Note: the PDK is modified. The flow below ran on IHP SG13G2 with a modified .lib file, in which the cells' delays, pin capacitances and power were randomly rescaled. The results are therefore not those of the original IHP SG13G2. The other PDK files (.lef, .gds, wire RC) are unchanged.

### src/rtl/router_pkg.sv
// router_pkg: router header layout, output FIFO timeout and reader FSM states
package router_pkg;
    localparam int LEN_MSB = 7;
    localparam int LEN_LSB = 2;
    localparam int LEN_W = LEN_MSB - LEN_LSB + 1;
    localparam int ADDR_W = 2;
    localparam int FIFO_TIMEOUT = 30;
    typedef enum logic [1:0] {IDLE, WAIT, READ, DRAIN} state_t;
endpackage

### src/rtl/router_rx_parity.sv
// router_rx_parity: running XOR over header and payload, compared against the trailing parity byte
module router_rx_parity #(
    parameter int DATA_W = 8
) (
    input  logic              clock,
    input  logic              resetn,
    input  logic              clr,
    input  logic              seed,
    input  logic              acc,
    input  logic [DATA_W-1:0] din,
    output logic              mismatch
);
    logic [DATA_W-1:0] sum;

    always_ff @(posedge clock) begin
        if (!resetn || clr) sum <= '0;
        else if (seed) sum <= din;
        else if (acc) sum <= sum ^ din;
    end

    assign mismatch = sum != din;
endmodule

### src/rtl/router_out_reader.sv
// router_out_reader: drains one router output port ahead of its FIFO timeout and checks each packet
// ROUTER_RX_STATS_EN adds saturating good/error packet counters
module router_out_reader
    import router_pkg::*;
#(
    parameter int DATA_W = 8,
    parameter int PORT_ID = 0,
    parameter int READ_DLY = 0
) (
    input  logic              clock,
    input  logic              resetn,
    input  logic              vld_out,
    input  logic [DATA_W-1:0] data_out,
    input  logic              soft_reset,
    output logic              read_enb,
    output logic [DATA_W-1:0] rx_data,
    output logic              rx_valid,
    output logic              rx_sop,
    output logic              rx_eop,
    output logic              pkt_done,
    output logic              parity_err,
    output logic              addr_err,
    output logic              abort,
    output logic              busy
`ifdef ROUTER_RX_STATS_EN
    ,
    output logic [15:0]       pkt_cnt,
    output logic [15:0]       err_cnt
`endif
);
    localparam logic [ADDR_W-1:0] MY_ADDR = ADDR_W'(PORT_ID);

    state_t           state;
    logic [4:0]       dly;
    logic [LEN_W-1:0] len;
    logic [ADDR_W-1:0] addr;
    logic [LEN_W:0]   issued, rx_idx, total;
    logic             hdr_known, rd_q, mismatch, kill, is_hdr, is_par, done;

    if (READ_DLY > FIFO_TIMEOUT - 2) begin : g_dly_chk
        $fatal(1, "router_out_reader: READ_DLY exceeds FIFO_TIMEOUT-2");
    end

    // Until the header returns the length is unknown; at most two reads can be in flight by then.
    assign total    = {1'b0, len} + (LEN_W + 1)'(2);
    assign kill     = soft_reset && state != IDLE;
    assign read_enb = state == READ && vld_out && (!hdr_known || issued < total) && !kill;
    assign is_hdr   = rd_q && !hdr_known;
    assign is_par   = rd_q && hdr_known && rx_idx == {1'b0, len} + (LEN_W + 1)'(1);
    assign done     = is_par && !kill;
    assign busy     = state != IDLE;

    router_rx_parity #(.DATA_W(DATA_W)) u_parity (
        .clock   (clock),
        .resetn  (resetn),
        .clr     (kill || done),
        .seed    (is_hdr),
        .acc     (rd_q && hdr_known && !is_par),
        .din     (data_out),
        .mismatch(mismatch)
    );

    always_ff @(posedge clock) begin
        if (!resetn) begin
            state      <= IDLE;
            dly        <= '0;
            len        <= '0;
            addr       <= '0;
            hdr_known  <= 1'b0;
            rd_q       <= 1'b0;
            issued     <= '0;
            rx_idx     <= '0;
            rx_data    <= '0;
            rx_valid   <= 1'b0;
            rx_sop     <= 1'b0;
            rx_eop     <= 1'b0;
            pkt_done   <= 1'b0;
            parity_err <= 1'b0;
            addr_err   <= 1'b0;
            abort      <= 1'b0;
        end else begin
            rd_q       <= read_enb;
            rx_valid   <= rd_q && !kill;
            rx_sop     <= is_hdr && !kill;
            rx_eop     <= done;
            pkt_done   <= done;
            parity_err <= done && mismatch;
            addr_err   <= done && addr != MY_ADDR;
            abort      <= kill;
            if (rd_q) rx_data <= data_out;
            if (rd_q) rx_idx <= rx_idx + 1'b1;
            if (read_enb) issued <= issued + 1'b1;
            if (is_hdr) begin
                len       <= data_out[LEN_MSB:LEN_LSB];
                addr      <= data_out[ADDR_W-1:0];
                hdr_known <= 1'b1;
            end
            if (kill || done) begin
                state     <= IDLE;
                hdr_known <= 1'b0;
                issued    <= '0;
                rx_idx    <= '0;
            end else begin
                case (state)
                    IDLE: if (vld_out) begin
                        state <= READ_DLY == 0 ? READ : WAIT;
                        dly   <= 5'(READ_DLY);
                    end
                    WAIT: begin
                        state <= (dly <= 5'd1) ? READ : WAIT;
                        dly   <= dly - 1'b1;
                    end
                    READ: if (hdr_known && issued + (LEN_W + 1)'(read_enb) >= total) state <= DRAIN;
                    default: ;
                endcase
            end
        end
    end

`ifdef ROUTER_RX_STATS_EN
    logic pkt_err;
    assign pkt_err = mismatch || addr != MY_ADDR;

    always_ff @(posedge clock) begin
        if (!resetn) begin
            pkt_cnt <= '0;
            err_cnt <= '0;
        end else if (done) begin
            if (!pkt_err && pkt_cnt != 16'hFFFF) pkt_cnt <= pkt_cnt + 1'b1;
            if (pkt_err && err_cnt != 16'hFFFF) err_cnt <= err_cnt + 1'b1;
        end
    end
`endif
endmodule

### config.mk
export PLATFORM = ihp-sg13g2
export DESIGN_NAME = router_out_reader
export DESIGN_NICKNAME = d
export VERILOG_FILES = /design/src/rtl/router_pkg.sv /design/src/rtl/router_rx_parity.sv /design/src/rtl/router_out_reader.sv
export SDC_FILE = /design/constraint.sdc
export NUM_CORES = 1
export LEC_CHECK = 0
export ABC_AREA = 0
export BUFFER_PORTS_ARGS = -buffer_cell sg13g2_buf_2
export CORE_MARGIN = 17
export CORE_UTILIZATION = 28
export CTS_BUF_LIST = sg13g2_buf_4 sg13g2_buf_8
export DETAILED_ROUTE_END_ITERATION = 6
export LIB_FILES = /design/modified/sg13g2_stdcell_typ_1p20V_25C.lib
export PLACE_DENSITY = 0.53
export SYNTH_ARGS = -nofsm -noshare
export SYNTH_HDL_FRONTEND = slang
export SYNTH_HIERARCHICAL = 1
export SYNTH_SLANG_ARGS = --single-unit
### constraint.sdc
create_clock -name clock -period 3.22 [get_ports clock]
set_input_delay 0.483 -clock clock [delete_from_list [all_inputs] [get_ports clock]]
set_output_delay 0.483 -clock clock [all_outputs]
set_load 0.01 [all_outputs]
### ihp-sg13g2_excerpts/config.mk
# Excerpt of ihp-sg13g2/config.mk
# The design's config.mk overrides what is set with ?=.
export DONT_USE_CELLS += \
sg13g2_lgcp_1 \
sg13g2_sighold \
sg13g2_slgcp_1 \
sg13g2_dfrbp_2
export MIN_ROUTING_LAYER    ?= Metal2
export MAX_ROUTING_LAYER    ?= Metal5
### ihp-sg13g2_excerpts/tech.lef
# Excerpt of ihp-sg13g2/lef/sg13g2_tech.lef
LAYER Metal1
  TYPE ROUTING ;
  DIRECTION HORIZONTAL ;
  PITCH 0.42 ;
  WIDTH 0.16 ;
END Metal1
LAYER Metal2
  TYPE ROUTING ;
  DIRECTION VERTICAL ;
  PITCH 0.48 ;
  WIDTH 0.20 ;
END Metal2
LAYER Metal3
  TYPE ROUTING ;
  DIRECTION HORIZONTAL ;
  PITCH 0.42 ;
  WIDTH 0.20 ;
END Metal3
LAYER Metal4
  TYPE ROUTING ;
  DIRECTION VERTICAL ;
  PITCH 0.48 ;
  WIDTH 0.20 ;
END Metal4
LAYER Metal5
  TYPE ROUTING ;
  DIRECTION HORIZONTAL ;
  PITCH 0.42 ;
  WIDTH 0.20 ;
END Metal5
# Excerpt of ihp-sg13g2/lef/sg13g2_stdcell.lef
SITE CoreSite
  CLASS CORE ;
  SIZE 0.48 BY 3.78 ;
END CoreSite
### ihp-sg13g2_excerpts/setRC.tcl
# Excerpt of ihp-sg13g2/setRC.tcl
# kohm/um and pF/um, for estimates until the routed wires are extracted.
set_layer_rc -layer Metal2 -resistance 2.53519E-03 -capacitance 1.69121E-04
set_layer_rc -layer Metal3 -resistance 1.54329E-03 -capacitance 1.82832E-04
set_layer_rc -layer Metal4 -resistance 6.31424E-04 -capacitance 1.66454E-04
set_layer_rc -layer Metal5 -resistance 6.84051E-04 -capacitance 8.57431E-05
set_wire_rc -signal -resistance 2.07259E-03 -capacitance 1.73072E-04
set_wire_rc -clock -resistance 2.48603E-03 -capacitance 1.44812E-04
### ihp-sg13g2_excerpts/modified/cells.lib
/* modified .lib (not the original values) */
/* Excerpt of the modified library that the flow read. Cells: for some kinds of gate, the type with
   the most instances after synthesis (run 1). It also covers part of the worst setup path after
   layout (run 1). Some of that path's arcs have their delay table, with only the index points near
   the path's slews and loads. Where several tables fit an arc's edges, the slowest sets its delay;
   tables that set no delay on this path are left out. Further tables are examples, with their first
   few index points only. Other cells, attributes and tables are omitted. */
/* /design/modified/sg13g2_stdcell_typ_1p20V_25C.lib (modified) */
library (sg13g2_stdcell_typ_1p20V_25C) {
  delay_model : table_lookup;
  capacitive_load_unit (1,pf);
  leakage_power_unit : "1pW";
  time_unit : "1ns";
  voltage_unit : "1V";
  input_threshold_pct_fall : 50;
  input_threshold_pct_rise : 50;
  nom_voltage : 1.2;
  output_threshold_pct_fall : 50;
  output_threshold_pct_rise : 50;
  slew_lower_threshold_pct_fall : 20;
  slew_lower_threshold_pct_rise : 20;
  slew_upper_threshold_pct_fall : 80;
  slew_upper_threshold_pct_rise : 80;
  power_lut_template (POWER_7x7ds1) {
    variable_1 : input_transition_time;
    variable_2 : total_output_net_capacitance;
  }
  lu_table_template (TIMING_DELAY_7x7ds1) {
    variable_1 : input_net_transition;
    variable_2 : total_output_net_capacitance;
  }
  power_lut_template (passive_POWER_7x1ds1) {
    variable_1 : input_transition_time;
  }
  cell (sg13g2_a21oi_1) {
    area : 9.072;
    cell_leakage_power : 135.083;
    pin (Y) {
      direction : "output";
      function : "!((A1*A2)+B1)";
      max_capacitance : 0.3;
      internal_power () {
        related_pin : "B1";
        rise_power (POWER_7x7ds1) {
          index_1 ("0.0186, 0.0966");
          index_2 ("0.001, 0.0234, 0.039");
          values ( \
            "0.00244731, 0.00293559, 0.00289055", \
            "0.00238244, 0.00266401, 0.00271643" \
          );
        }
      }
    }
    pin (A1) {
      direction : "input";
      capacitance : 0.00253169;
      rise_capacitance : 0.00250817;
      fall_capacitance : 0.00255521;
    }
    pin (A2) {
      direction : "input";
      capacitance : 0.00256157;
      rise_capacitance : 0.00260049;
      fall_capacitance : 0.00252265;
    }
    pin (B1) {
      direction : "input";
      capacitance : 0.00241776;
      rise_capacitance : 0.00247699;
      fall_capacitance : 0.00235854;
    }
  }
  cell (sg13g2_a22oi_1) {
    area : 10.8486;
    pin (Y) {
      direction : "output";
      function : "!((A1*A2)+(B1*B2))";
      max_capacitance : 0.3;
      timing () {
        related_pin : "A2";
        timing_sense : negative_unate;
        timing_type : combinational;
        when : "(A1 * B1)";
        cell_fall (TIMING_DELAY_7x7ds1) {
          index_1 ("0.0186, 0.0966");
          index_2 ("0.001, 0.0234, 0.039");
          values ( \
            "0.0425764, 0.12615, 0.182649", \
            "0.0691426, 0.159002, 0.215855" \
          );
        }
      }
    }
    pin (A1) {
      direction : "input";
      capacitance : 0.00260703;
      rise_capacitance : 0.00258768;
      fall_capacitance : 0.00262639;
    }
    pin (A2) {
      direction : "input";
      capacitance : 0.00260038;
      rise_capacitance : 0.00264353;
      fall_capacitance : 0.00255724;
    }
    pin (B1) {
      direction : "input";
      capacitance : 0.00255181;
      rise_capacitance : 0.00266704;
      fall_capacitance : 0.00243659;
    }
    pin (B2) {
      direction : "input";
      capacitance : 0.00253293;
      rise_capacitance : 0.00258618;
      fall_capacitance : 0.00247968;
    }
  }
  cell (sg13g2_and2_1) {
    area : 9.072;
    cell_leakage_power : 166.508;
    pin (X) {
      direction : "output";
      function : "(A*B)";
      max_capacitance : 0.3;
      timing () {
        related_pin : "A";
        timing_sense : positive_unate;
        timing_type : combinational;
        cell_rise (TIMING_DELAY_7x7ds1) {
          index_1 ("0.0966, 0.174, 0.3294");
          index_2 ("0.001, 0.0234");
          values ( \
            "0.0856839, 0.146373", \
            "0.104062, 0.16547", \
            "0.130035, 0.193981" \
          );
        }
      }
    }
    pin (A) {
      direction : "input";
      capacitance : 0.0030765;
      rise_capacitance : 0.00307869;
      fall_capacitance : 0.0030743;
    }
    pin (B) {
      direction : "input";
      capacitance : 0.00306871;
      rise_capacitance : 0.00313329;
      fall_capacitance : 0.00300412;
    }
  }
  cell (sg13g2_buf_1) {
    area : 7.2576;
    cell_leakage_power : 92.6663;
    pin (X) {
      direction : "output";
      function : "A";
      max_capacitance : 0.3;
    }
    pin (A) {
      direction : "input";
      capacitance : 0.0024671;
      rise_capacitance : 0.00249908;
      fall_capacitance : 0.00243511;
    }
  }
  cell (sg13g2_buf_2) {
    area : 9.072;
    pin (X) {
      direction : "output";
      function : "A";
      max_capacitance : 0.6;
      timing () {
        related_pin : "A";
        timing_sense : positive_unate;
        timing_type : combinational;
        cell_rise (TIMING_DELAY_7x7ds1) {
          index_1 ("0.0186, 0.0966, 0.174");
          index_2 ("0.001, 0.0468");
          values ( \
            "0.0342017, 0.0769832", \
            "0.0570401, 0.100481", \
            "0.0718171, 0.116162" \
          );
        }
      }
    }
    pin (A) {
      direction : "input";
      capacitance : 0.00285499;
      rise_capacitance : 0.00290267;
      fall_capacitance : 0.00280732;
    }
  }
  cell (sg13g2_dfrbpq_1) {
    area : 48.9888;
    cell_leakage_power : 566.673;
    pin (Q) {
      direction : "output";
      function : "IQ";
      max_capacitance : 0.3;
      timing () {
        related_pin : "CLK";
        timing_sense : non_unate;
        timing_type : rising_edge;
        cell_rise (TIMING_DELAY_7x7ds1) {
          index_1 ("0.0186, 0.0966");
          index_2 ("0.001, 0.0234, 0.039, 0.0648");
          values ( \
            "0.153186, 0.217125, 0.259575, 0.330007", \
            "0.190005, 0.254508, 0.297071, 0.367153" \
          );
        }
      }
    }
    pin (CLK) {
      direction : "input";
      capacitance : 0.00246502;
      rise_capacitance : 0.00264272;
      fall_capacitance : 0.00225769;
      internal_power () {
        rise_power (passive_POWER_7x1ds1) {
          index_1 ("0.0186, 0.0966, 0.174");
          values ( \
            "0.0177853, 0.0171634, 0.0172059" \
          );
        }
      }
    }
    pin (D) {
      direction : "input";
      capacitance : 0.00126346;
      rise_capacitance : 0.00125448;
      fall_capacitance : 0.00127245;
    }
    pin (RESET_B) {
      direction : "input";
      capacitance : 0.00452713;
      rise_capacitance : 0.00453597;
      fall_capacitance : 0.00451976;
    }
    ff (IQ,IQN) {
      clear : "RESET_B'";
      clocked_on : "CLK";
      next_state : "D";
    }
  }
  cell (sg13g2_inv_1) {
    area : 5.4432;
    cell_leakage_power : 54.8128;
    pin (Y) {
      direction : "output";
      function : "!(A)";
      max_capacitance : 0.3;
      timing () {
        related_pin : "A";
        timing_sense : negative_unate;
        timing_type : combinational;
        cell_rise (TIMING_DELAY_7x7ds1) {
          index_1 ("0.0186, 0.0966, 0.174");
          index_2 ("0.001, 0.0234, 0.039");
          values ( \
            "0.0160405, 0.0662196, 0.0999469", \
            "0.0310701, 0.0993556, 0.134427", \
            "0.0385783, 0.125603, 0.164765" \
          );
        }
      }
    }
    pin (A) {
      direction : "input";
      capacitance : 0.0029248;
      rise_capacitance : 0.00297758;
      fall_capacitance : 0.00287202;
    }
  }
  cell (sg13g2_mux2_1) {
    area : 18.144;
    cell_leakage_power : 275.9;
    pin (X) {
      direction : "output";
      function : "(!S*A0)+(S*A1)";
      max_capacitance : 0.3;
      timing () {
        related_pin : "A0";
        timing_sense : positive_unate;
        timing_type : combinational;
        cell_rise (TIMING_DELAY_7x7ds1) {
          index_1 ("0.0186, 0.0966");
          index_2 ("0.001, 0.0234");
          values ( \
            "0.0474351, 0.0898365", \
            "0.068758, 0.111359" \
          );
        }
      }
    }
    pin (A0) {
      direction : "input";
      capacitance : 0.00233566;
      rise_capacitance : 0.00237133;
      fall_capacitance : 0.00229999;
    }
    pin (A1) {
      direction : "input";
      capacitance : 0.00242307;
      rise_capacitance : 0.0024586;
      fall_capacitance : 0.00238755;
    }
    pin (S) {
      direction : "input";
      capacitance : 0.00424226;
      rise_capacitance : 0.00428114;
      fall_capacitance : 0.00420339;
    }
  }
  cell (sg13g2_nand2_1) {
    area : 7.2576;
    cell_leakage_power : 102.369;
    pin (Y) {
      direction : "output";
      function : "!(A*B)";
      max_capacitance : 0.3;
      timing () {
        related_pin : "A";
        timing_sense : negative_unate;
        timing_type : combinational;
        cell_rise (TIMING_DELAY_7x7ds1) {
          index_1 ("0.0186, 0.0966, 0.174");
          index_2 ("0.001, 0.0234");
          values ( \
            "0.016357, 0.0625394", \
            "0.031468, 0.0932494", \
            "0.0390091, 0.117582" \
          );
        }
      }
      internal_power () {
        related_pin : "B";
        rise_power (POWER_7x7ds1) {
          index_1 ("0.0186, 0.0966");
          index_2 ("0.001, 0.0234");
          values ( \
            "0.00209078, 0.00224892", \
            "0.00192727, 0.00210301" \
          );
        }
      }
    }
    pin (A) {
      direction : "input";
      capacitance : 0.00328996;
      rise_capacitance : 0.00333751;
      fall_capacitance : 0.00324241;
    }
    pin (B) {
      direction : "input";
      capacitance : 0.00339506;
      rise_capacitance : 0.00352947;
      fall_capacitance : 0.00326063;
    }
  }
  cell (sg13g2_nor2_1) {
    area : 7.2576;
    cell_leakage_power : 58.8757;
    pin (Y) {
      direction : "output";
      function : "!(A+B)";
      max_capacitance : 0.3;
      timing () {
        related_pin : "A";
        timing_sense : negative_unate;
        timing_type : combinational;
        cell_fall (TIMING_DELAY_7x7ds1) {
          index_1 ("0.0186, 0.0966");
          index_2 ("0.0234, 0.039, 0.0648");
          values ( \
            "0.0459957, 0.0667542, 0.100966", \
            "0.0739482, 0.0962544, 0.131071" \
          );
        }
      }
    }
    pin (A) {
      direction : "input";
      capacitance : 0.00291905;
      rise_capacitance : 0.00289169;
      fall_capacitance : 0.00294641;
    }
    pin (B) {
      direction : "input";
      capacitance : 0.0028023;
      rise_capacitance : 0.00287306;
      fall_capacitance : 0.00273153;
    }
  }
  cell (sg13g2_o21ai_1) {
    area : 9.072;
    cell_leakage_power : 178.562;
    pin (Y) {
      direction : "output";
      function : "!((A1+A2)*B1)";
      max_capacitance : 0.3;
      timing () {
        related_pin : "A1";
        timing_sense : negative_unate;
        timing_type : combinational;
        cell_rise (TIMING_DELAY_7x7ds1) {
          index_1 ("0.0186, 0.0966, 0.174");
          index_2 ("0.0234, 0.039");
          values ( \
            "0.138649, 0.20521", \
            "0.15874, 0.225477", \
            "0.175934, 0.242915" \
          );
        }
      }
    }
    pin (A1) {
      direction : "input";
      capacitance : 0.00407958;
      rise_capacitance : 0.00419166;
      fall_capacitance : 0.00396749;
    }
    pin (A2) {
      direction : "input";
      capacitance : 0.00404213;
      rise_capacitance : 0.00426832;
      fall_capacitance : 0.00381593;
    }
    pin (B1) {
      direction : "input";
      capacitance : 0.00388365;
      rise_capacitance : 0.00399254;
      fall_capacitance : 0.00377476;
    }
  }
  cell (sg13g2_or2_1) {
    area : 9.072;
    cell_leakage_power : 85.0223;
    pin (X) {
      direction : "output";
      function : "(A+B)";
      max_capacitance : 0.3;
      timing () {
        related_pin : "A";
        timing_sense : positive_unate;
        timing_type : combinational;
        cell_rise (TIMING_DELAY_7x7ds1) {
          index_1 ("0.0186, 0.0966, 0.174");
          index_2 ("0.001, 0.0234");
          values ( \
            "0.0496027, 0.10766", \
            "0.0823068, 0.140825", \
            "0.103397, 0.16268" \
          );
        }
      }
    }
    pin (A) {
      direction : "input";
      capacitance : 0.00269094;
      rise_capacitance : 0.00268064;
      fall_capacitance : 0.00270123;
    }
    pin (B) {
      direction : "input";
      capacitance : 0.00250386;
      rise_capacitance : 0.00256037;
      fall_capacitance : 0.00244734;
    }
  }
  cell (sg13g2_tiehi) {
    area : 7.2576;
    cell_leakage_power : 41.8076;
    pin (L_HI) {
      direction : "output";
      function : "1";
    }
  }
  cell (sg13g2_xor2_1) {
    area : 14.5152;
    cell_leakage_power : 245.807;
    pin (X) {
      direction : "output";
      function : "(A^B)";
      max_capacitance : 0.3;
      timing () {
        related_pin : "A";
        timing_sense : non_unate;
        timing_type : combinational;
        cell_rise (TIMING_DELAY_7x7ds1) {
          index_1 ("0.0186, 0.0966");
          index_2 ("0.001, 0.0234, 0.039");
          values ( \
            "0.0440446, 0.143, 0.210775", \
            "0.0655047, 0.167825, 0.23582" \
          );
        }
      }
    }
    pin (A) {
      direction : "input";
      capacitance : 0.00551546;
      rise_capacitance : 0.0055811;
      fall_capacitance : 0.0054498;
    }
    pin (B) {
      direction : "input";
      capacitance : 0.00493019;
      rise_capacitance : 0.0050081;
      fall_capacitance : 0.00485227;
    }
  }
}
The following results are with the modified .lib, not the original.
======== The excerpt's cells in the synthesized netlist (run 1) ========
cells by type
  cell                           count  total area (µm²)
  dfrbpq_1                       53     2596.4
  nand2_1                        42     304.8
  nor2_1                         41     297.6
  a21oi_1                        34     308.4
  o21ai_1                        26     235.9
  xor2_1                         19     275.8
  inv_1                          12     65.3
  and2_1                         11     99.8
  buf_1                          10     72.6
  a22oi_1                        7      75.9
  mux2_1                         4      72.6
  buf_2                          3      27.2
  or2_1                          3      27.2
  tiehi                          2      14.5
  types not in the excerpt (18)  131    1506.0
  all cells                      398    5980.0

======== Cell delays on the worst setup path of the routed design (run 1) ========
Loads are pin plus wire capacitance. Wire resistance can move a delay away from a plain table lookup.
launch
  kind .................................... flip-flop to output port
  launch clock arrival .................... 0.1026 ns
arc by arc
  cell      arc     edge in and out  input wire delay (ns)  input slew (ns)  output load (pF)  cell delay (ns)  output arrival (ns)
  dfrbpq_1  CLK->Q  rise->rise       0.0000                 0.0199           0.0301            0.2358           0.3384
  buf_1     A->X    rise->rise       0.0001                 0.1249           0.0209            0.0912           0.4298
  buf_1     A->X    rise->rise       0.0001                 0.0570           0.0331            0.0968           0.5268
  nor2_1    A->Y    rise->fall       0.0004                 0.0856           0.0252            0.0725           0.5997
  a22oi_1   A2->Y   fall->rise       0.0002                 0.0566           0.0040            0.0822           0.6821
  a22oi_1   A2->Y   rise->fall       0.0000                 0.0645           0.0063            0.0788           0.7609
  o21ai_1   A1->Y   fall->rise       0.0001                 0.0580           0.0321            0.1856           0.9466
  and2_1    A->X    rise->rise       0.0003                 0.2096           0.0195            0.1610           1.1079
  buf_2     A->X    rise->rise       0.0003                 0.0800           0.0159            0.0661           1.1743
end of the path
  data arrival time ....................... 1.1747 ns
  data required time ...................... 2.7370 ns
  setup slack ............................. 1.5623 ns

The following results are with the modified .lib, not the original.
==> flow_summary.yaml, run 1 <==
status:
  status: "completed"
synthesis:
  yosys_register_bits: 53
  synth_comb_area_leader: "simple AND/OR/NAND/NOR gates"
  dominantRegCellSynth: "dfrbpq_1"
  avgSynthCellArea_sq_um: 15.03
  yosysUniqueCellTypes: 32
  syn_area_sq_um: 5980
  yosysSeqAreaShare_pct: 43.42
  synthSimpleGateAreaFrac_pct: 28.55
  ys_warn_count: 4
  synth_xor_area_share_pct: 8.010
  muxShareOfSynthArea_pct: 1.214
  synth-compound-area-share_pct: 13.56
  synth_cells: 398
clock_network:
  clock_latency_ns: 0.10
  cts.reportedPaths.clkPinSlew_ns: 0.02
  root_buffer: "buf_8"
  cts_buffer_depth: 2
  cts_buffers: 9
  hold_buffers: 0
  cts-htree-levels: 3
  cts_resized: 0
  cts_tree: "done"
  post_cts.repair.setup_buffers: 0
  clock-sinks: 53
global_route:
  grt_pass1_vias: 2849
  grtUsageTotal_pct: 4.402
  grt_max_degree: 9
  grt_pass1_wl_um: 16980
  antenna_found_initial: 0
  overflow: 0
timing:
  timing.setup.tns_ns: 0
  drv_fanout: 0
  setup_viol: 0
  final.period_utilization_pct: 51.48
  fin_skew_ns: 0.003050
  rsz0062_at_grt: "false"
  hold_violations: 0
  drv_slew: 0
  relSlewSlack_pct: 91.64
  fmax_mhz: 603.2
  worstMarginPinSlew_ns: 0.2096
  period_minus_slack_ns: 1.658
min_path:
  min_path_type: "reg2reg"
worst_setup_path:
  worstReg2RegStart: "len[1]$_SDFFE_PN0P_"
  worstPathMaxFanout: 8
  startpoint: "len[1]$_SDFFE_PN0P_"
  crit_path_top_delay_cell: "dfrbpq_1"
  crit_chain: "buf_1 > buf_1 > nor2_1 > a22oi_1 > a22oi_1 > o21ai_1 > and2_1 > buf_2"
  ff2ff_path_depth: 12
  cp-start-kind: "flip-flop"
  r2r-end: "state[0]$_SDFFE_PP0P_"
  slowest_delay_ns: 0.24
  ff2ff_setup_slack_ns: 1.69
  critical_path_required_ns: 2.74
  crit_arrival_ns: 1.17
  critical_path_class: "reg2out"
  crit_end: "read_enb"
  critPathCaptureType: "primary output"
die:
  io_pins: 29
  initial_core_util_pct: 28.63
  tap_cells: 0
  core_area_sq_um: 20890
  die_x_um: 180.1
  dieArea_sq_um: 32450
  rows: 38
  fp.dieH_um: 180.1
power:
  internal_power_mw: 1.774
  combPwrFrac_pct: 4.2
  p_clk_share_pct: 21.7
  ir_drop_v: 0.003796
  p_seq_share_pct: 74.1
  power-per-cell-area_nw_per_um2: 295.0
  leakage_nw: 669.7
  p_switching_uw: 222.4
  p_sw_share_pct: 11.14
  power_mw: 1.997
drt:
  first_iter_violations: 105
  vias_per_cell: 5.616
  post-route-drc-count: 0
  drtAntennaViolNets: 0
  wl_per_cell_um: 20.84
  vias: 2763
  dr.pass1.iters: 4
  drt-total-wl_um: 10250
final_layout:
  syn2layout_area_growth_pct: 13.20
  layout-drive-gt1-share_pct: 8.740
  num-nets-final: 503
  layout_common_cells: "dfrbpq_1, tiehi, nand2_1"
  diodes: 0
placed_design:
  hpwl_um: 7997
  io_buffer_count: 28
  gp_congestion: 0.4810
job:
  cap_violations: 0
worst min path at each step:
stage / startpoint / end / slack [ns] / cells after the start
detailed placement: state[1]$_SDFFE_PP0P_ / state[1]$_SDFFE_PP0P_ / 0.27 / 2
global route: rx_data[3]$_SDFFE_PN0P_ / rx_data[3]$_SDFFE_PN0P_ / 0.29 / 2
global placement: state[1]$_SDFFE_PP0P_ / state[1]$_SDFFE_PP0P_ / 0.27 / 2
CTS: state[1]$_SDFFE_PP0P_ / state[1]$_SDFFE_PP0P_ / 0.28 / 2
floorplan: state[1]$_SDFFE_PP0P_ / state[1]$_SDFFE_PP0P_ / 0.25 / 2
finish: rx_data[3]$_SDFFE_PN0P_ / rx_data[3]$_SDFFE_PN0P_ / 0.27 / 2
critical path, delay by kind of cell (launching register included):
kind | cells | cell delay [ns]
AOI/OAI and AO/OA | 3 | 0.35
buffers and inverters | 3 | 0.26
DFF | 1 | 0.24
and+or+nand+nor | 2 | 0.23
cells in the mapped netlist, types with 4 or more instances:
| master | instances | area, sq um |
|---|---|---|
| dfrbpq_1 | 53 | 2596 |
| nand2_1 | 42 | 304.8 |
| nor2_1 | 41 | 297.6 |
| a21oi_1 | 34 | 308.4 |
| nand2b_1 | 27 | 244.9 |
| o21ai_1 | 26 | 235.9 |
| xor2_1 | 19 | 275.8 |
| nor2b_1 | 18 | 163.3 |
| xnor2_1 | 14 | 203.2 |
| inv_1 | 12 | 65.32 |
| and2_1 | 11 | 99.79 |
| nand3_1 | 11 | 99.79 |
| nand3b_1 | 11 | 139.7 |
| buf_1 | 10 | 72.58 |
| a21o_1 | 7 | 88.91 |
| a22oi_1 | 7 | 75.94 |
| nor3_1 | 7 | 63.50 |
| and3_1 | 6 | 76.20 |
| nand4_1 | 5 | 54.43 |
| nor4_1 | 5 | 54.43 |
| a221oi_1 | 4 | 58.06 |
| and4_1 | 4 | 58.06 |
| buf_8 | 4 | 94.35 |
| mux2_1 | 4 | 72.58 |
cell type report:
class                      count  area (sq um)
multi-input combinational    311          3070
tie                           53         384.7
fill                        1438         14120
timing repair buffer          50         413.7
inverter                      13         76.20
clock buffer                   9         212.3
sequential                    53          2596
clock inverter                 3         16.33
power groups by stage:
stage	clock, mW	sequential (mW)	combinational [mW]
after global routing	0.473	1.48	0.0939
after floorplan	0	1.49	0.0579
after detailed placement	0	1.49	0.0833
after CTS	0.452	1.48	0.0838
final	0.434	1.48	0.0830
after global placement	0	1.49	0.0825
stage by stage:
stage	hold slack [ns]	utilization (%)	setup WS [ns]	instances	instance area, sq um
2_1_floorplan	0.2504	-	1.906	449	6350
3_3_place_gp	0.2661	31.31	1.688	480	6541
3_5_place_dp	0.2700	31.31	1.681	480	6541
4_1_cts	0.2758	32.40	1.555	492	6770
5_1_grt	0.2877	32.40	1.439	492	6770
6_report	0.2729	32.40	1.562	492	6770
logic make-up after synthesis:
group | Yosys count
xor+xnor | 33
buf+inv | 32
flops | 53
compound gates | 81
other cells | 2
mux | 4
simple gates | 193
flip-flops by register name, summed over array words and instances (netlist names), 2 cells and up:
signal and flops:
issued 7, u_parity/sum 8, addr 2, rx_data 8, dly 5, len 6
state 2, rx_idx 7
layer usage:
layer,wire [um],share of wire (%),GRT usage [%],vias to the layer above
Metal2,5726,56,11.06,1216
Metal5,0,0,0,-
Metal3,4421,43,7.018,25
Metal1,-,-,-,1522
Metal4,104,1.0,0,0
Note: power is estimated with default switching activity, not from simulation.
==> run 2, diff against run 1 <==
==> constraint.sdc (replaced) <==
create_clock -name clock -period 1.6 [get_ports clock]
set_input_delay 0.24 -clock clock [delete_from_list [all_inputs] [get_ports clock]]
set_output_delay 0.24 -clock clock [all_outputs]
set_load 0.01 [all_outputs]
The following results are with the modified .lib, not the original.
==> run 2 against run 1 <==
Against the previous run: count of clock-buffer cells in the layout is the same; clock power rose by 98%; utilization increased by 0.21 points; worst setup slack got worse by 1.4 ns; cell count increased by 1.2%; die area unchanged; flip-flop and latch count unchanged; sequential power is 100% higher; combinational power grew 100%; non-clock buffer count is 6 higher.
==> flow_summary.yaml, run 2 (synthesized netlist as in run 1, its figures left out) <==
die:
  tap_cells: 0
  rows: 38
  dieArea_sq_um: 32450
  core_area_sq_um: 20890
  io_pins: 29
  die_x_um: 180.1
  initial_core_util_pct: 28.63
  fp.dieH_um: 180.1
timing:
  drv_fanout: 0
  hold_ws_ns: 0.2663
  hold_violations: 0
  relSlewSlack_pct: 91.18
  timing.setup.tns_ns: 0
  fin_skew_ns: 0.001602
  rsz0062_at_grt: "false"
  final.period_utilization_pct: 88.70
  period_minus_slack_ns: 1.419
  drv_slew: 0
  fmax_mhz: 704.6
  worstMarginPinSlew_ns: 0.2211
  setup_viol: 0
worst_setup_path:
  ff2ff_setup_slack_ns: 0.18
  cpLargestDelayFamily: "compound AO/OA/AOI/OAI gates"
  worstReg2RegStart: "len[2]$_SDFFE_PN0P_"
  cp-start-kind: "flip-flop"
  startpoint: "len[2]$_SDFFE_PN0P_"
  critPathCaptureType: "flip-flop"
  crit_arrival_ns: 1.40
  critical_path.n_buffers_inverters: 3
  worstPathMaxFanout: 8
  slowest_delay_ns: 0.22
  crit_path_top_delay_cell: "dfrbpq_1"
  critical_path_class: "reg2reg"
  crit_chain: "buf_1 > nand3_1 > xnor2_1 > a221oi_1 > o21ai_1 > buf_1 > buf_1 > a21oi_1 > o21ai_1 > a221oi_1 > o21ai_1 > a21oi_2"
  critical_path_required_ns: 1.58
final_layout:
  instances_no_fill: 498
  syn2layout_area_growth_pct: 13.93
  design_area_sq_um: 6813
  layout-drive-gt1-share_pct: 8.635
  diodes: 0
  reg.largest.list: "rx_data: 8 flops, u_parity/sum: 8 flops"
  num-nets-final: 509
  final_util_pct: 32.61
  layout_common_cells: "dfrbpq_1, tiehi, nand2_1"
drt:
  vias: 2762
  dr.pass1.iters: 4
  wl_per_cell_um: 20.52
  wl_metal2_um: 5647
  post-route-drc-count: 0
  first_iter_violations: 81
  metal3_length_um: 4482
  drt-total-wl_um: 10220
  drtAntennaViolNets: 0
  metal4_length_um: 87
  vias_per_cell: 5.546
clock_network:
  root_buffer: "buf_8"
  cts_resized: 0
  clock_latency_ns: 0.10
  cts_buffers: 9
  hold_buffers: 0
  cts_tree: "done"
  cts-htree-levels: 3
  cts.reportedPaths.clkPinSlew_ns: 0.02
  clock-sinks: 53
  cts_buffer_depth: 2
job:
  cap_violations: 0
global_route:
  grt_max_degree: 9
  grt_pass1_vias: 2851
  grt_pass1_wl_um: 16690
  globalRoutemetal3Util_pct: 7.039
  top_usage_layer: "Metal2"
  grtUsageTotal_pct: 4.307
  metal2_usage_pct: 10.59
  antenna_found_initial: 0
  overflow: 0
  use_metal4_pct: 0
power:
  power-per-cell-area_nw_per_um2: 588.1
  ir_drop_v: 0.004903
  leakage_nw: 670.5
min_path:
  min_path_type: "in2reg"
  worstHoldStart: "soft_reset"
placed_design:
  gp_congestion: 0.4920
  hpwl_um: 8012
  dpl_cell_area_sq_um: 6563
  io_buffer_count: 28
  dp.cells: 483
status:
  status: "completed"
[run 2: changes by cell type in the layout (fill, tap and decap cells not counted), sizes merged]
cell	before	now
buf	59	65
[run 2: final timing paths]
path,end,cells past startpoint
max reg2reg,state[0]$_SDFFE_PP0P_,12
min,abort$_SDFF_PN0_,3
max,state[0]$_SDFFE_PP0P_,12
min reg2reg,addr_err$_SDFF_PN0_,2
[run 2: tightest hold or removal path, cell delays in order]
cell and delay, ns:
buf_2 0.05, nand2_1 0.03, nor2_1 0.02
[run 2: report_power, final]
| part | switching, mW | internal [mW] |
|---|---|---|
| logic | 0.0918 | 0.0764 |
| clock network | 0.326 | 0.532 |
| registers | 0.0177 | 2.96 |
| total | 0.436 | 3.57 |
[run 2: routing by layer]
layer,up-vias,share of wire (%)
Metal4,2,0.85
Metal2,1193,55
Metal5,-,0.029
Metal1,1536,-
Metal3,31,44
[run 2: metrics by stage]
stage	setup WS [ns]	power, mW
after floorplan	0.4151	3.108
after global placement	0.2358	3.163
after detailed placement	0.1658	3.165
after CTS	0.1091	4.038
after global routing	0.06148	4.105
final	0.1808	4.007
[run 2: repair_timing]
item                                   in CTS  in global routing
setup endpoints to repair                   0                  1
setup buffers                               0                  3
endpoints found under the hold margin       0                  0
[run 2: area by class of cell]
type / count / area (sq um)
Clock buffer: 9 / 212.3
Clock inverter: 3 / 16.33
Fill cell: 1410 / 14080
Inverter: 13 / 76.20
Multi-Input combinational cell: 311 / 3070
Sequential cell: 53 / 2596
Tie cell: 53 / 384.7
Timing Repair Buffer: 56 / 457.2
==> run 3, diff against run 2 <==
--- a/config.mk
+++ b/config.mk
@@ -12,7 +12,7 @@
 export CTS_BUF_LIST = sg13g2_buf_4 sg13g2_buf_8
 export DETAILED_ROUTE_END_ITERATION = 6
 export LIB_FILES = /design/modified/sg13g2_stdcell_typ_1p20V_25C.lib
-export PLACE_DENSITY = 0.53
+export PLACE_DENSITY = 0.55
 export SYNTH_ARGS = -nofsm -noshare
 export SYNTH_HDL_FRONTEND = slang
 export SYNTH_HIERARCHICAL = 1
==> constraint.sdc (replaced) <==
create_clock -name clock -period 1.3 [get_ports clock]
set_input_delay 0.195 -clock clock [delete_from_list [all_inputs] [get_ports clock]]
set_output_delay 0.195 -clock clock [all_outputs]
set_load 0.01 [all_outputs]
The following results are with the modified .lib, not the original.
==> run 3 against run 2 <==
Against the previous run: sequential share of layout area down 0.83 points; flip-flop and latch count unchanged; global-route usage up 0.14 points; die area unchanged; power up 24%; cell count up 3.8%.
==> flow_summary.yaml, run 3 (synthesized netlist as in run 1, its figures left out) <==
power:
  ir_drop_v: 0.009216
  leakage_nw: 662.2
  power-per-cell-area_nw_per_um2: 710.7
  power_mw: 4.953
worst_setup_path:
  crit_chain: "buf_2 > buf_1 > a21o_1 > a22oi_1 > a22oi_1 > o21ai_1 > buf_1 > and3_1 > o21ai_1 > a221oi_1 > o21ai_1 > a21oi_2"
  critical_path.n_buffers_inverters: 3
  cp-start-kind: "flip-flop"
  cpLargestDelayFamily: "compound AO/OA/AOI/OAI gates"
  slowest_delay_ns: 0.19
  worstPathMaxFanout: 8
  crit_top_cell: "o21ai_1"
  crit_path_top_delay_cell: "dfrbpq_2"
  crit_arrival_ns: 1.22
  critPathCaptureType: "flip-flop"
  critical_path_class: "reg2reg"
  critical_path_required_ns: 1.29
die:
  fp.dieH_um: 180.1
  initial_core_util_pct: 28.63
  tap_cells: 0
  die_x_um: 180.1
  rows: 38
  dieArea_sq_um: 32450
  io_pins: 29
  core_area_sq_um: 20890
timing:
  rsz0062_at_grt: "true"
  hold_ws_ns: 0.2210
  drv_fanout: 0
  hold_violations: 0
  fin_skew_ns: 0.002626
  relSlewSlack_pct: 92.40
  setup_viol: 0
  final.period_utilization_pct: 94.61
  worstMarginPinSlew_ns: 0.1906
  drv_slew: 0
  fmax_mhz: 813.0
  period_minus_slack_ns: 1.230
placed_design:
  hpwl_um: 8164
  dpl_cell_area_sq_um: 6686
  gp_congestion: 0.4906
  io_buffer_count: 28
  dp.cells: 499
drt:
  wl_per_cell_um: 20.55
  metal3_length_um: 4542
  metal4_length_um: 127
  drtAntennaViolNets: 0
  wl_metal2_um: 5953
  dr.pass1.iters: 4
  vias_per_cell: 5.458
  vias: 2822
  post-route-drc-count: 0
  first_iter_violations: 87
  drt-total-wl_um: 10620
global_route:
  grtUsageTotal_pct: 4.444
  overflow: 0
  antenna_found_initial: 0
  grt_pass1_vias: 2898
  grt_pass1_wl_um: 17290
  grt_max_degree: 9
clock_network:
  clock-sinks: 53
  cts_tree: "done"
  cts_buffer_depth: 2
  hold_buffers: 0
  clock_latency_ns: 0.10
  cts-htree-levels: 3
  cts_buffers: 9
  cts.reportedPaths.clkPinSlew_ns: 0.02
  root_buffer: "buf_8"
final_layout:
  diodes: 0
  instances_no_fill: 517
  syn2layout_area_growth_pct: 16.54
  final_util_pct: 33.36
  layout_common_cells: "tiehi, dfrbpq_1, nand2_1"
  layout_commonest_cell: "tiehi"
  reg.largest.list: "rx_data: 8 flops, u_parity/sum: 8 flops"
  num-nets-final: 528
  design_area_sq_um: 6969
  layout-drive-gt1-share_pct: 10.25
min_path:
  min_path_type: "in2reg"
status:
  status: "completed"
job:
  cap_violations: 0
-- run 3: final cells by class --
type	instances	area [sq um]
multi-input cells	311	3074
clock inverters	3	16.33
clock buffers	9	212.3
tie cells	53	384.7
inverters	13	76.20
repair buffers	75	607.8
fillers	1418	13920
flip-flops and latches	53	2598
-- run 3: worst paths after layout --
check / cells after the start / to / slack, ns / from
worst max-delay path: 12 / state[0]$_SDFFE_PP0P_ / 0.07 / len[2]$_SDFFE_PN0P_
worst min-delay path: 3 / abort$_SDFF_PN0_ / 0.22 / soft_reset
worst max register to register: 12 / state[0]$_SDFFE_PP0P_ / 0.07 / len[2]$_SDFFE_PN0P_
worst min register to register: 2 / rx_data[4]$_SDFFE_PN0P_ / 0.27 / rx_data[4]$_SDFFE_PN0P_
-- run 3: report_power, final --
part           switching [mW]  total [mW]  internal [mW]
Clock                   0.415        1.07          0.655
Combinational           0.117       0.217          0.100
Sequential             0.0203        3.67           3.64
Total                   0.552        4.95           4.40
-- run 3: routing by layer --
layer	up-vias	share of wire, %	track usage [%]
Metal1	1573	-	-
Metal2	1226	56	11.19
Metal3	23	43	7.060
Metal4	0	1.2	0
Metal5	-	0	0
-- run 3: worst register-to-register path: cells and delay by family (launching register included) --
family | cells | stage delay (ns)
and+or+nand+nor | 1 | 0.12
DFF | 1 | 0.19
buffers and inverters | 3 | 0.20
AOI/OAI and AO/OA | 8 | 0.61
-- run 3: stage by stage --
step                  TNS, ns  setup slack (ns)
floorplan                   0            0.1151
global placement            0           0.07747
detailed placement          0           0.05802
CTS                         0           0.02308
global route        -0.009238         -0.007406
finish                      0           0.07005
-- run 3: timing repair --
item | in CTS | in global routing
resized for setup | 1 | 3
setup buffers | 0 | 6
endpoints found under the setup margin | 1 | 9
pin swaps | 0 | 3
